$ cat src/rtl/cs_frame_arbiter_if.sv
// Bundle of requester-side and shared-stream signals for the frame arbiter.
// The arbiter connects through the slave modport; the requester/sink side uses master.
interface cs_frame_arbiter_if #(
    parameter int N_SRC = 4
);
    logic [N_SRC-1:0]    s_req;
    logic [N_SRC-1:0]    s_gnt;
    logic [32*N_SRC-1:0] s_cs_addr;
    logic [32*N_SRC-1:0] s_cs_data;
    logic [N_SRC-1:0]    s_cs_valid;
    logic [N_SRC-1:0]    s_cs_last;
    logic [31:0]         m_cs_addr;
    logic [31:0]         m_cs_data;
    logic                m_cs_fs;
    logic                m_cs_user;
    logic                busy;
    logic [2:0]          owner;
    logic                err;

    modport master (
        output s_req, s_cs_addr, s_cs_data, s_cs_valid, s_cs_last,
        input  s_gnt, m_cs_addr, m_cs_data, m_cs_fs, m_cs_user, busy, owner, err
    );

    modport slave (
        input  s_req, s_cs_addr, s_cs_data, s_cs_valid, s_cs_last,
        output s_gnt, m_cs_addr, m_cs_data, m_cs_fs, m_cs_user, busy, owner, err
    );
endinterface

$ cat src/rtl/cs_frame_arbiter.sv
// Round-robin frame arbiter: grants one requester at a time and forwards its
// words onto a shared registered stream, aborting frames on timeout or request loss.
module cs_frame_arbiter #(
    parameter int N_SRC   = 4,
    parameter int TIMEOUT = 255
) (
    input  logic               clk,
    input  logic               rst,
    cs_frame_arbiter_if.slave  bus
);
    typedef enum logic {IDLE, XFER} state_t;

    state_t             r_state;
    logic [N_SRC-1:0]   r_gnt;
    logic [2:0]         r_owner;
    logic [2:0]         r_rr_ptr;
    logic [15:0]        r_idle_cnt;
    logic               r_first;
    logic               r_busy;
    logic               r_err;
    logic               r_fs;
    logic               r_user;
    logic [31:0]        r_addr;
    logic [31:0]        r_data;

    logic [31:0]        w_addr_m [N_SRC];
    logic [31:0]        w_data_m [N_SRC];
    logic [31:0]        w_sel_addr;
    logic [31:0]        w_sel_data;
    logic               w_acc;
    logic               w_acc_last;
    logic               w_req_held;
    logic [15:0]        w_cnt_inc;
    logic               w_timeout;

    logic [2*N_SRC-1:0] w_req2;
    logic [3:0]         w_shamt;
    logic [N_SRC-1:0]   w_rot;
    logic [3:0]         w_off;
    logic [3:0]         w_sum;
    logic               w_found;
    logic [2:0]         w_win;

    // Grant is one-hot, so masking each slice by its grant bit and OR-ing gives the mux
    genvar gi;
    generate
        for (gi = 0; gi < N_SRC; gi++) begin : g_slice
            assign w_addr_m[gi] = {32{r_gnt[gi]}} & bus.s_cs_addr[32*gi +: 32];
            assign w_data_m[gi] = {32{r_gnt[gi]}} & bus.s_cs_data[32*gi +: 32];
        end
    endgenerate

    always_comb begin
        w_sel_addr = '0;
        w_sel_data = '0;
        for (int k = 0; k < N_SRC; k++) begin
            w_sel_addr = w_sel_addr | w_addr_m[k];
            w_sel_data = w_sel_data | w_data_m[k];
        end
    end

    assign w_acc      = (r_state == XFER) && |(bus.s_cs_valid & r_gnt);
    assign w_acc_last = w_acc && |(bus.s_cs_last & r_gnt);
    assign w_req_held = |(bus.s_req & r_gnt);
    assign w_cnt_inc  = r_idle_cnt + 16'd1;
    assign w_timeout  = (w_cnt_inc == 16'(TIMEOUT));

    // Rotate requests so bit 0 is the requester just after rr_ptr
    assign w_req2  = {bus.s_req, bus.s_req};
    assign w_shamt = {1'b0, r_rr_ptr} + 4'd1;
    assign w_rot   = N_SRC'(w_req2 >> w_shamt);

    always_comb begin
        w_found = 1'b0;
        w_off   = 4'd0;
        for (int j = N_SRC - 1; j >= 0; j--) begin
            if (w_rot[j]) begin
                w_found = 1'b1;
                w_off   = 4'(j);
            end
        end
        w_sum = w_shamt + w_off;
        if (w_sum >= 4'(N_SRC)) begin
            w_sum = w_sum - 4'(N_SRC);
        end
        w_win = w_sum[2:0];
    end

    always_ff @(posedge clk) begin
        if (rst) begin
            r_state    <= IDLE;
            r_gnt      <= '0;
            r_owner    <= '0;
            r_rr_ptr   <= 3'(N_SRC - 1);
            r_idle_cnt <= '0;
            r_first    <= 1'b0;
            r_busy     <= 1'b0;
            r_err      <= 1'b0;
            r_fs       <= 1'b0;
            r_user     <= 1'b0;
            r_addr     <= '0;
            r_data     <= '0;
        end else begin
            r_user <= 1'b0;
            r_fs   <= 1'b0;
            r_addr <= '0;
            r_data <= '0;
            r_err  <= 1'b0;
            case (r_state)
                IDLE: begin
                    if (w_found) begin
                        r_state    <= XFER;
                        r_gnt      <= {{(N_SRC-1){1'b0}}, 1'b1} << w_win;
                        r_owner    <= w_win;
                        r_rr_ptr   <= w_win;
                        r_busy     <= 1'b1;
                        r_idle_cnt <= '0;
                        r_first    <= 1'b1;
                    end
                end
                XFER: begin
                    if (w_acc_last) begin
                        // A last word wins over request loss or timeout in the same cycle
                        r_user     <= 1'b1;
                        r_fs       <= r_first;
                        r_addr     <= w_sel_addr;
                        r_data     <= w_sel_data;
                        r_first    <= 1'b0;
                        r_state    <= IDLE;
                        r_gnt      <= '0;
                        r_owner    <= '0;
                        r_busy     <= 1'b0;
                        r_idle_cnt <= '0;
                    end else if (!w_req_held || (!w_acc && w_timeout)) begin
                        r_err      <= 1'b1;
                        r_state    <= IDLE;
                        r_gnt      <= '0;
                        r_owner    <= '0;
                        r_busy     <= 1'b0;
                        r_idle_cnt <= '0;
                        r_first    <= 1'b0;
                    end else if (w_acc) begin
                        r_user     <= 1'b1;
                        r_fs       <= r_first;
                        r_addr     <= w_sel_addr;
                        r_data     <= w_sel_data;
                        r_first    <= 1'b0;
                        r_idle_cnt <= '0;
                    end else begin
                        r_idle_cnt <= w_cnt_inc;
                    end
                end
                default: r_state <= IDLE;
            endcase
        end
    end

    assign bus.s_gnt     = r_gnt;
    assign bus.owner     = r_owner;
    assign bus.busy      = r_busy;
    assign bus.err       = r_err;
    assign bus.m_cs_addr = r_addr;
    assign bus.m_cs_data = r_data;
    assign bus.m_cs_fs   = r_fs;
    assign bus.m_cs_user = r_user;
endmodule

$ cat src/flat_wrapper.sv
// flat-port wrapper written by rule: the top's interface ports become plain ports
module cs_frame_arbiter_flat 
#(
    parameter int N_SRC   = 4,
    parameter int TIMEOUT = 255
)
  (clk, rst, bus_s_req, bus_s_cs_addr, bus_s_cs_data, bus_s_cs_valid, bus_s_cs_last, bus_s_gnt, bus_m_cs_addr, bus_m_cs_data, bus_m_cs_fs, bus_m_cs_user, bus_busy, bus_owner, bus_err);
  cs_frame_arbiter_if #(.N_SRC(N_SRC)) bus_i ();
  input  logic clk;
  input  logic rst;
  input wire logic [$bits(bus_i.s_req)-1:0] bus_s_req;
  input wire logic [$bits(bus_i.s_cs_addr)-1:0] bus_s_cs_addr;
  input wire logic [$bits(bus_i.s_cs_data)-1:0] bus_s_cs_data;
  input wire logic [$bits(bus_i.s_cs_valid)-1:0] bus_s_cs_valid;
  input wire logic [$bits(bus_i.s_cs_last)-1:0] bus_s_cs_last;
  output wire logic [$bits(bus_i.s_gnt)-1:0] bus_s_gnt;
  output wire logic [$bits(bus_i.m_cs_addr)-1:0] bus_m_cs_addr;
  output wire logic [$bits(bus_i.m_cs_data)-1:0] bus_m_cs_data;
  output wire logic [$bits(bus_i.m_cs_fs)-1:0] bus_m_cs_fs;
  output wire logic [$bits(bus_i.m_cs_user)-1:0] bus_m_cs_user;
  output wire logic [$bits(bus_i.busy)-1:0] bus_busy;
  output wire logic [$bits(bus_i.owner)-1:0] bus_owner;
  output wire logic [$bits(bus_i.err)-1:0] bus_err;
  assign bus_i.s_req = bus_s_req;
  assign bus_i.s_cs_addr = bus_s_cs_addr;
  assign bus_i.s_cs_data = bus_s_cs_data;
  assign bus_i.s_cs_valid = bus_s_cs_valid;
  assign bus_i.s_cs_last = bus_s_cs_last;
  assign bus_s_gnt = bus_i.s_gnt;
  assign bus_m_cs_addr = bus_i.m_cs_addr;
  assign bus_m_cs_data = bus_i.m_cs_data;
  assign bus_m_cs_fs = bus_i.m_cs_fs;
  assign bus_m_cs_user = bus_i.m_cs_user;
  assign bus_busy = bus_i.busy;
  assign bus_owner = bus_i.owner;
  assign bus_err = bus_i.err;
  cs_frame_arbiter #(.N_SRC(N_SRC), .TIMEOUT(TIMEOUT)) u_core (.clk(clk), .rst(rst), .bus(bus_i));
endmodule
$ cat config.mk
export PLATFORM = asap7
export DESIGN_NAME = cs_frame_arbiter_flat
export DESIGN_NICKNAME = d
export VERILOG_FILES = /design/src/rtl/cs_frame_arbiter_if.sv /design/src/rtl/cs_frame_arbiter.sv /design/src/flat_wrapper.sv
export SDC_FILE = /design/constraint.sdc
export NUM_CORES = 1
export LEC_CHECK = 0
export BUFFER_PORTS_ARGS = -buffer_cell BUFx4_ASAP7_75t_R
export CAP_MARGIN = 20
export CELL_PAD_IN_SITES_DETAIL_PLACEMENT = 2
export CELL_PAD_IN_SITES_GLOBAL_PLACEMENT = 2
export CORE_MARGIN = 1
export CORE_UTILIZATION = 29
export CORNER = TC
export CTS_BUF_LIST = BUFx8_ASAP7_75t_R
export DETAILED_ROUTE_END_ITERATION = 8
export PLACE_DENSITY = 0.95
export SYNTH_ARGS = -nofsm -noshare
export SYNTH_HDL_FRONTEND = slang
export SYNTH_SLANG_ARGS = --single-unit
$ cat constraint.sdc
# times in ps, capacitances in fF
create_clock -name clk -period 1185 [get_ports clk]
set_clock_uncertainty 15 [all_clocks]
set_input_delay 59.25 -clock clk [delete_from_list [all_inputs] [get_ports clk]]
set_output_delay 59.25 -clock clk [all_outputs]
set_load 3 [all_outputs]
==> results.yml, run 1 <==
global_routing:
  overflow: 0
  grt_pass1_vias: 7051
  grt_pass1_wl_mm: 4.15
  grt_use_total_pct: 10.4
  grt_max_degree: 70
setup_path:
  r2r-start: "u_core.bus.s_gnt[0]"
  cp.required_ps: 1213
  cp-endpoint: "u_core.bus.m_cs_data[30]"
  r2r_cells: 7
  path_class: "flip-flop to flip-flop"
  crit_slowest_cell: "INVx2"
  path_buf_inv: 2
  slowest_delay_ps: 84
  worst_ep_arrival_time_ps: 540
  crit_chain: "INVx2 > AO22x1 > OA21x2 > NAND2x1 > AOI211x1 > BUFx3 > OA21x2"
  startpoint: "u_core.bus.s_gnt[0]"
  ff2ff_setup_slack_ps: 674
  critPathMaxFanout: 68
  critPathTopFamily: "compound AO/OA/AOI/OAI gates"
  endpoint_kind: "flip-flop"
  crit_top_cell: "OA21x2"
  cp.depth: 7
  crit_path_start_kind: "flip-flop"
  worst_r2r_endpoint: "u_core.bus.m_cs_data[30]"
routing:
  drtIter0Drc: 109
  via_per_inst: 6.97
  antenna_left: 0
  routedWlPerCell_um: 2.89
  drt_wl_total_mm: 2.93
  dr.pass1.iters: 3
  drc: 0
  vias: 7062
pwr:
  ir_drop_v: 0.000945
  p_leak_uw: 0.114
  powerDensity_nw_per_um2: 2960
  combPwrFrac_pct: 46.6
  p_seq_share_pct: 33.0
  power_switching_uw: 117
  power_switching_share_pct: 34.9
  intPower_uw: 218
  p_clk_share_pct: 20.4
clock_tree:
  cts_tree: "done"
  post-cts-setup-buffers: 0
  clk_latency_ps: 56
  cts_root_buf: "BUFx8"
  hold_buffers: 0
  cts_resized: 0
  cts_buffer_depth: 2
  cts_made_buffers: 9
  clkSinkCount: 96
  htreeDepth: 3
  cts.clk_slew.worst_paths_ps: 18
place:
  hpwl_mm: 2.34
  preCtsSetupSlack_ps: 661
  port-buffer-count: 344
  dp_cells: 998
  routabilityCongestion: 0.563
final_layout:
  ff_latch_area_sq_um: 28.0
  fin_cells: 1013
  n_antenna_cell: 0
  nFillCells: 1673
  fin_nets: 1161
  drive_gt1_share_pct: 53.1
  multi_input_area_sq_um: 40.2
  syn2layout_area_growth_pct: 50.1
logic_synthesis:
  yosysSeqAreaShare_pct: 37.1
  ys_top_cells_by_count: "AO22x1 (133), DFFHQNx1 (96), INVx1 (89), OA21x2 (69), BUFx2 (40)"
  ys_warn_count: 1
  ys_ff_latch: 96
  yosys.cell_types.count: 35
  syn_area_sq_um: 75.5
  synth_top_flop_cell: "DFFHQNx1"
  synthTopCellsByArea: "DFFHQNx1 (37%), AO22x1 (23%), OA21x2 (9.3%)"
  synth_area_leader_cell: "DFFHQNx1"
  syn_avg_cell_area_sq_um: 0.131
  syn-num-nets: 846
  netlist_instances: 576
  post-synth-top-count-cell: "AO22x1"
  async_reset_ff_share_pct: 0
  synth_top_area_share_pct: 37.1
sta:
  fin_tns_setup_ps: 0
  worst_slack_ps: 674
  fin_crit_sh_pct: 43.2
  hold_ws_ps: 25.3
  hold_viol: 0
  max_freq_mhz: 1960
  setup_viol: 0
  slew_violations: 0
  worst_pin_slew_ps: 237
  slew_headroom_pct: 25.9
  rsz0062_at_grt: "no"
  min_period_ps: 511
worst_hold_path:
  hold_path_class: "input port to flip-flop"
  min_from: "rst"
floorplan:
  die_y_um: 18.1
  fp.coreArea_sq_um: 256
  dieArea_sq_um: 329
  start_util_pct: 29.5
  ios: 345
  die_w_um: 18.1
  rows: 59
status:
  status: "complete, no violations"
run:
  maxCapViolations: 0
-- registers in the layout, indices dropped and copies added, names as in the netlist --
name / cells
u_core.bus.err: 1
u_core.bus.m_cs_user: 1
u_core.r_state: 1
u_core.bus.owner: 3
u_core.bus.busy: 1
u_core.bus.m_cs_addr: 32
u_core.bus.m_cs_data: 32
u_core.r_first: 1
u_core.r_idle_cnt: 16
u_core.bus.s_gnt: 4
u_core.r_rr_ptr: 3
u_core.bus.m_cs_fs: 1
-- cells by family (layout without fill, tap and decap cells) --
group	Yosys count	in the layout	synth area share, %
AOI/OAI and AO/OA	253	253	41.3
xor gates and xnor gates	6	6	1.27
buffers and inverters	133	452	9.64
DFF	96	96	37.1
and+or+nand+nor	88	88	10.7
-- power by group through the flow --
stage	Sequential (uW)	Combinational [uW]	Clock, uW
6_report	111	156	68.4
5_1_grt	111	164	72.1
4_1_cts	111	157	69.5
3_5_place_dp	115	157	0
3_3_place_gp	115	155	0
2_1_floorplan	113	117	0
-- placed cells by master (no fill, tap or decap), types with 3 or more instances in the layout --
master	n
OR4x1	7
XNOR2x2	4
NOR3x1	3
OR3x1	17
NOR2x1	9
AND3x1	12
BUFx3	4
DFFHQNx1	96
AOI211x1	4
OAI21x1	6
NAND2x1	15
BUFx8	11
INVx2	3
BUFx4	344
AO32x1	4
OA31x2	3
OA21x2	69
OAI22x1	3
OR2x2	8
INVx1	86
AOI21x1	5
AO21x1	12
OA211x2	5
AO221x1	3
AND2x2	14
AO22x1	133
-- stage by stage --
step | total power (uW) | util, % | cell area (sq um)
after detailed placement | 272 | 43.3 | 111
after floorplan | 229 | - | 75.5
after CTS | 338 | 44.2 | 113
after global routing | 347 | 44.2 | 113
final | 335 | 44.2 | 113
after global placement | 269 | 43.3 | 111
-- how the worst min path moves through the flow --
stage / end / slack, ps / cells past startpoint
2_1_floorplan: u_core.r_first / 44 / 1
3_3_place_gp: u_core.bus.owner[2] / 44 / 2
3_5_place_dp: u_core.bus.owner[2] / 47 / 2
4_1_cts: u_core.r_state / 23 / 2
5_1_grt: u_core.r_state / 23 / 2
6_report: u_core.r_state / 25 / 2
-- routing by layer --
| layer | up-vias | wire length (um) | GRT usage, % |
|---|---|---|---|
| M1 | 2704 | - | - |
| M2 | 3648 | 997 | 20.3 |
| M3 | 490 | 1260 | 19.7 |
| M4 | 220 | 377 | 5.33 |
| M5 | 0 | 298 | 6.14 |
| M6 | 0 | 0 | 0 |
| M7 | - | 0 | 0 |
-- area by class of cell --
type,count,area share (%)
clock buffer,11,1.70
clock inverter,4,0.309
inverter,89,3.47
multi-input combinational,347,35.5
sequential,96,24.7
tap,118,3.04
timing repair buffer,348,31.3
Note: power is estimated with default switching activity, not from simulation.
==> inputs of run 2 (changes only) <==
- CORE_UTILIZATION: 29 -> 27
- PLACE_DENSITY: 0.95 -> 0.93
- clock period: 1185 -> 530 ps (I/O delays scaled with it)
==> run 2 against run 1 <==
- power grew 130%
- final area increased by 2.7%
- non-clock buffer count rose by 30
- clock-buffer cell count shrank 2
- global-route usage is 0.68 points lower
- worst hold slack got worse by 23 ps
- sequential power rose by 120%
- core utilization shrank 1.9 points
- maximum frequency rose by 16%
- sequential share of layout area shrank 0.64 points
- final cell count increased by 3.5%
- highest routed layer unchanged
==> results.yml, run 2 (synthesis results as in run 1) <==
sta:
  slew_headroom_pct: 39.6
  hold_ws_ps: 2.55
  fin_tns_setup_ps: 0
  hold_viol: 0
  slew_violations: 0
  fin_crit_sh_pct: 82.9
  worst_pin_slew_ps: 193
  rsz0062_at_grt: "no"
  worst_slack_ps: 90.4
  min_period_ps: 440
  max_freq_mhz: 2270
  setup_viol: 0
pwr:
  powerDensity_nw_per_um2: 6530
  intPower_uw: 485
  power_switching_share_pct: 36.2
  p_seq_share_pct: 32.6
  ir_drop_v: 0.00265
  total_power_uw: 760
  p_leak_uw: 0.117
  p_clk_share_pct: 20.6
  combPwrFrac_pct: 46.8
  power_switching_uw: 275
clock_tree:
  cts_buffer_depth: 2
  cts_made_buffers: 9
  cts.clk_slew.worst_paths_ps: 22
  clk_latency_ps: 58
  cts_root_buf: "BUFx8"
  clkSinkCount: 96
  cts_resized: 0
  htreeDepth: 3
  cts_tree: "done"
global_routing:
  grt_use_total_pct: 9.72
  overflow: 0
  grt_pass1_vias: 7146
  grt_max_degree: 64
  grt_pass1_wl_mm: 4.18
routing:
  drc: 0
  drt_wl_total_mm: 2.97
  drtIter0Drc: 118
  vias: 7270
  routedWlPerCell_um: 2.83
  dr.pass1.iters: 4
  via_per_inst: 6.94
  antenna_left: 0
floorplan:
  rows: 61
  start_util_pct: 27.5
  fp.coreArea_sq_um: 275
  die_w_um: 18.7
  dieArea_sq_um: 350
  ios: 345
  die_y_um: 18.7
setup_path:
  cp.required_ps: 560
  r2r_cells: 7
  path_class: "flip-flop to flip-flop"
  critPathMaxFanout: 13
  r2r-start: "u_core.r_rr_ptr[0]"
  cp-endpoint: "u_core.r_idle_cnt[3]"
  startpoint: "u_core.r_rr_ptr[0]"
  ff2ff_setup_slack_ps: 90
  worst_r2r_endpoint: "u_core.r_idle_cnt[3]"
  crit_path_start_kind: "flip-flop"
  endpoint_kind: "flip-flop"
  worst_ep_arrival_time_ps: 469
worst_hold_path:
  hold_path_depth: 3
  hold_path_class: "input port to flip-flop"
final_layout:
  drive_gt1_share_pct: 54.8
  syn2layout_area_growth_pct: 54.1
  final_cell_mix: "BUFx4 (344), AO22x1 (133), DFFHQNx1 (96)"
  final_common_cell: "BUFx4"
  fin_nets: 1191
  n_antenna_cell: 0
run:
  maxCapViolations: 0
place:
  preCtsSetupSlack_ps: 95.9
  port-buffer-count: 344
  hpwl_mm: 2.32
  routabilityCongestion: 0.570
status:
  status: "complete, no violations"
==> run 2: per-stage QoR <==
step	area (sq um)	cells	util (%)
finish	116	1048	42.3
global route	116	1048	42.3
CTS	115	1024	41.7
detailed placement	111	1005	40.6
global placement	111	1005	40.6
floorplan	75.5	576	-
==> run 2: routing by layer <==
| layer | GRT usage, % | wire length, um | up-vias |
|---|---|---|---|
| M7 | 0 | 0 | - |
| M4 | 4.72 | 349 | 209 |
| M2 | 19.7 | 1060 | 3773 |
| M3 | 18.5 | 1280 | 523 |
| M5 | 5.04 | 280 | 0 |
| M6 | 0 | 0 | 0 |
| M1 | - | - | 2765 |
==> run 2: power groups by stage <==
stage	registers [uW]	logic, uW	clock network [uW]
after floorplan	252	261	0
after global placement	256	348	0
after detailed placement	257	350	0
after CTS	248	352	159
after global routing	249	374	166
final	248	356	157
==> run 2: cell type report <==
class | instances | area (sq um)
Multi-Input combinational cell | 347 | 40.2
Clock buffer | 9 | 1.57
Tap cell | 122 | 3.56
Fill cell | 1689 | 158
Inverter | 89 | 3.95
Clock inverter | 7 | 1.34
Timing Repair Buffer | 378 | 37.7
Sequential cell | 96 | 28.0
==> run 2: timing repair <==
action	CTS	global route
endpoints found under the hold margin	7	14
setup buffers	0	0
hold buffers	3	24
==> run 2: how the worst min path moves through the flow <==
stage | from | to | slack, ps
after CTS | bus_s_cs_addr[34] | u_core.bus.m_cs_addr[2] | 0.01
final | bus_s_cs_addr[32] | u_core.bus.m_cs_addr[0] | 3
after detailed placement | u_core.bus.owner[2] | u_core.bus.owner[2] | 45
after global routing | bus_s_cs_data[9] | u_core.bus.m_cs_data[9] | 0.2
after global placement | u_core.bus.owner[2] | u_core.bus.owner[2] | 45
after floorplan | bus_s_cs_data[0] | u_core.bus.m_cs_data[0] | 40
==> run 2: worst max-delay path, stage by stage, from the launching register on <==
cell and delay, ps:
DFFHQNx1 80, INVx1 54, AO211x2 52, AO21x1 26, AOI211x1 76, OR4x1 61, XOR2x2 37, AND2x2 19
==> inputs of run 3 (changes only) <==
- CORE_UTILIZATION: 27 -> 24
- PLACE_DENSITY: 0.93 -> 0.89
- clock period: 530 -> 380 ps (I/O delays scaled with it)
==> run 3 against run 2 <==
- critical path depth stayed put
- final area is 12% higher
- power is 54% higher
- via count up 15%
- maximum frequency rose by 19%
- core utilization shrank 0.44 points
- largest cell class is now non-clock buffers
- highest routed layer unchanged
==> results.yml, run 3 (synthesis results as in run 1) <==
sta:
  hold_viol: 0
  slew_violations: 0
  fin_tns_setup_ps: 0
  worst_pin_slew_ps: 216
  max_freq_mhz: 2710
  fin_crit_sh_pct: 97.3
  slew_headroom_pct: 32.6
  setup_viol: 0
  min_period_ps: 370
  rsz0062_at_grt: "no"
routing:
  routedWlPerCell_um: 2.86
  drc: 0
  via_per_inst: 6.75
  drtIter0Drc: 105
  vias: 8371
  dr.pass1.iters: 3
  drt_wl_total_mm: 3.56
  antenna_left: 0
final_layout:
  fin_cells: 1241
  final_cell_mix: "BUFx4 (344), BUFx2 (193), AO22x1 (133)"
  drive_gt1_share_pct: 62.2
  fin_nets: 1376
  syn2layout_area_growth_pct: 72.0
  n_antenna_cell: 0
  final_common_cell: "BUFx4"
  nFillCells: 1951
  finish.utilization_pct: 41.9
global_routing:
  grt_max_degree: 65
  grt_pass1_wl_mm: 5.12
  grt_pass1_vias: 8523
  grt_use_total_pct: 10.9
  overflow: 0
clock_tree:
  cts.clk_slew.worst_paths_ps: 21
  cts_root_buf: "BUFx8"
  cts_tree: "done"
  cts_buffer_depth: 2
  cts_made_buffers: 9
  cts_resized: 0
  clkSinkCount: 96
  htreeDepth: 3
  clk_latency_ps: 58
worst_hold_path:
  hold_path_depth: 3
  hold-path-endpoint: "u_core.bus.m_cs_data[6]"
  min_from: "bus_s_cs_data[70]"
  hold_path_class: "input port to flip-flop"
setup_path:
  worst_r2r_endpoint: "u_core.bus.s_gnt[3]"
  ff2ff_setup_slack_ps: 10
  worst_ep_arrival_time_ps: 407
  cp.required_ps: 417
  path_class: "flip-flop to flip-flop"
  r2r-start: "u_core.r_idle_cnt[8]"
  crit_path_start_kind: "flip-flop"
  endpoint_kind: "flip-flop"
  startpoint: "u_core.r_idle_cnt[8]"
  r2r_cells: 7
  critPathMaxFanout: 8
pwr:
  intPower_uw: 762
  p_leak_uw: 0.138
  combPwrFrac_pct: 52.2
  powerDensity_nw_per_um2: 9040
  total_power_uw: 1170
  p_seq_share_pct: 29.3
  power_switching_uw: 411
  ir_drop_v: 0.00219
  p_clk_share_pct: 18.5
  power_switching_share_pct: 35.0
run:
  maxCapViolations: 0
floorplan:
  ios: 345
  dieArea_sq_um: 389
  start_util_pct: 24.4
  die_y_um: 19.7
  fp.coreArea_sq_um: 310
  rows: 65
  die_w_um: 19.7
place:
  port-buffer-count: 344
  routabilityCongestion: 0.595
  hpwl_mm: 2.31
  dp_cells: 1031
status:
  status: "complete, no violations"
## run 3: stage by stage
stage          setup slack, ps  hold slack, ps  cell area [sq um]
3_3_place_gp              18.4            44.2                113
2_1_floorplan            -5.41            32.8               75.5
5_1_grt                   3.45            1.27                130
6_report                  10.3            3.38                130
4_1_cts                   11.4           0.500                130
3_5_place_dp              9.01            44.6                113
## run 3: layout make-up
type	count	area (sq um)	share of cell area, %
Multi-Input combinational cell	347	40.2	31.0
Timing Repair Buffer	563	51.6	39.7
Sequential cell	96	28.0	21.6
Clock buffer	11	1.92	1.48
Tap cell	130	3.79	2.92
Inverter	89	3.95	3.04
Clock inverter	5	0.379	0.292
## run 3: worst max-delay path: stages (launching register included)
cell,delay (ps)
DFFHQNx1,63
OR4x1,46
OR4x1,52
OA21x2,25
OR5x1,52
OA211x2,38
AO21x2,34
AO32x1,36
## run 3: worst max path at each step
stage | to | slack [ps] | cells past startpoint
final | u_core.bus.s_gnt[3] | 10 | 7
after floorplan | u_core.r_idle_cnt[0] | -5 | 8
after detailed placement | u_core.r_idle_cnt[14] | 9 | 8
after global placement | u_core.r_idle_cnt[2] | 18 | 8
after global routing | u_core.r_idle_cnt[2] | 3 | 8
after CTS | u_core.r_idle_cnt[14] | 11 | 8
## run 3: what timing repair did
item                                   in CTS  in global routing
endpoints found under the hold margin      70                  0
setup endpoints to repair                   0                  2
setup buffers                               0                  1
hold buffers                              193                  0
## run 3: power groups by stage
stage | Sequential (uW) | Clock [uW] | Combinational [uW]
2_1_floorplan | 351 | 0 | 364
4_1_cts | 344 | 219 | 600
6_report | 344 | 217 | 612
3_5_place_dp | 356 | 0 | 507
5_1_grt | 345 | 229 | 641
3_3_place_gp | 356 | 0 | 502
## run 3: per-layer routing
| metal | global-route usage, % | up-vias | routed length [um] |
|---|---|---|---|
| M7 | 0 | - | 0 |
| M6 | 0 | 0 | 0 |
| M5 | 4.78 | 0 | 261 |
| M4 | 4.50 | 200 | 377 |
| M3 | 21.8 | 571 | 1650 |
| M2 | 21.9 | 4465 | 1270 |
| M1 | - | 3135 | - |
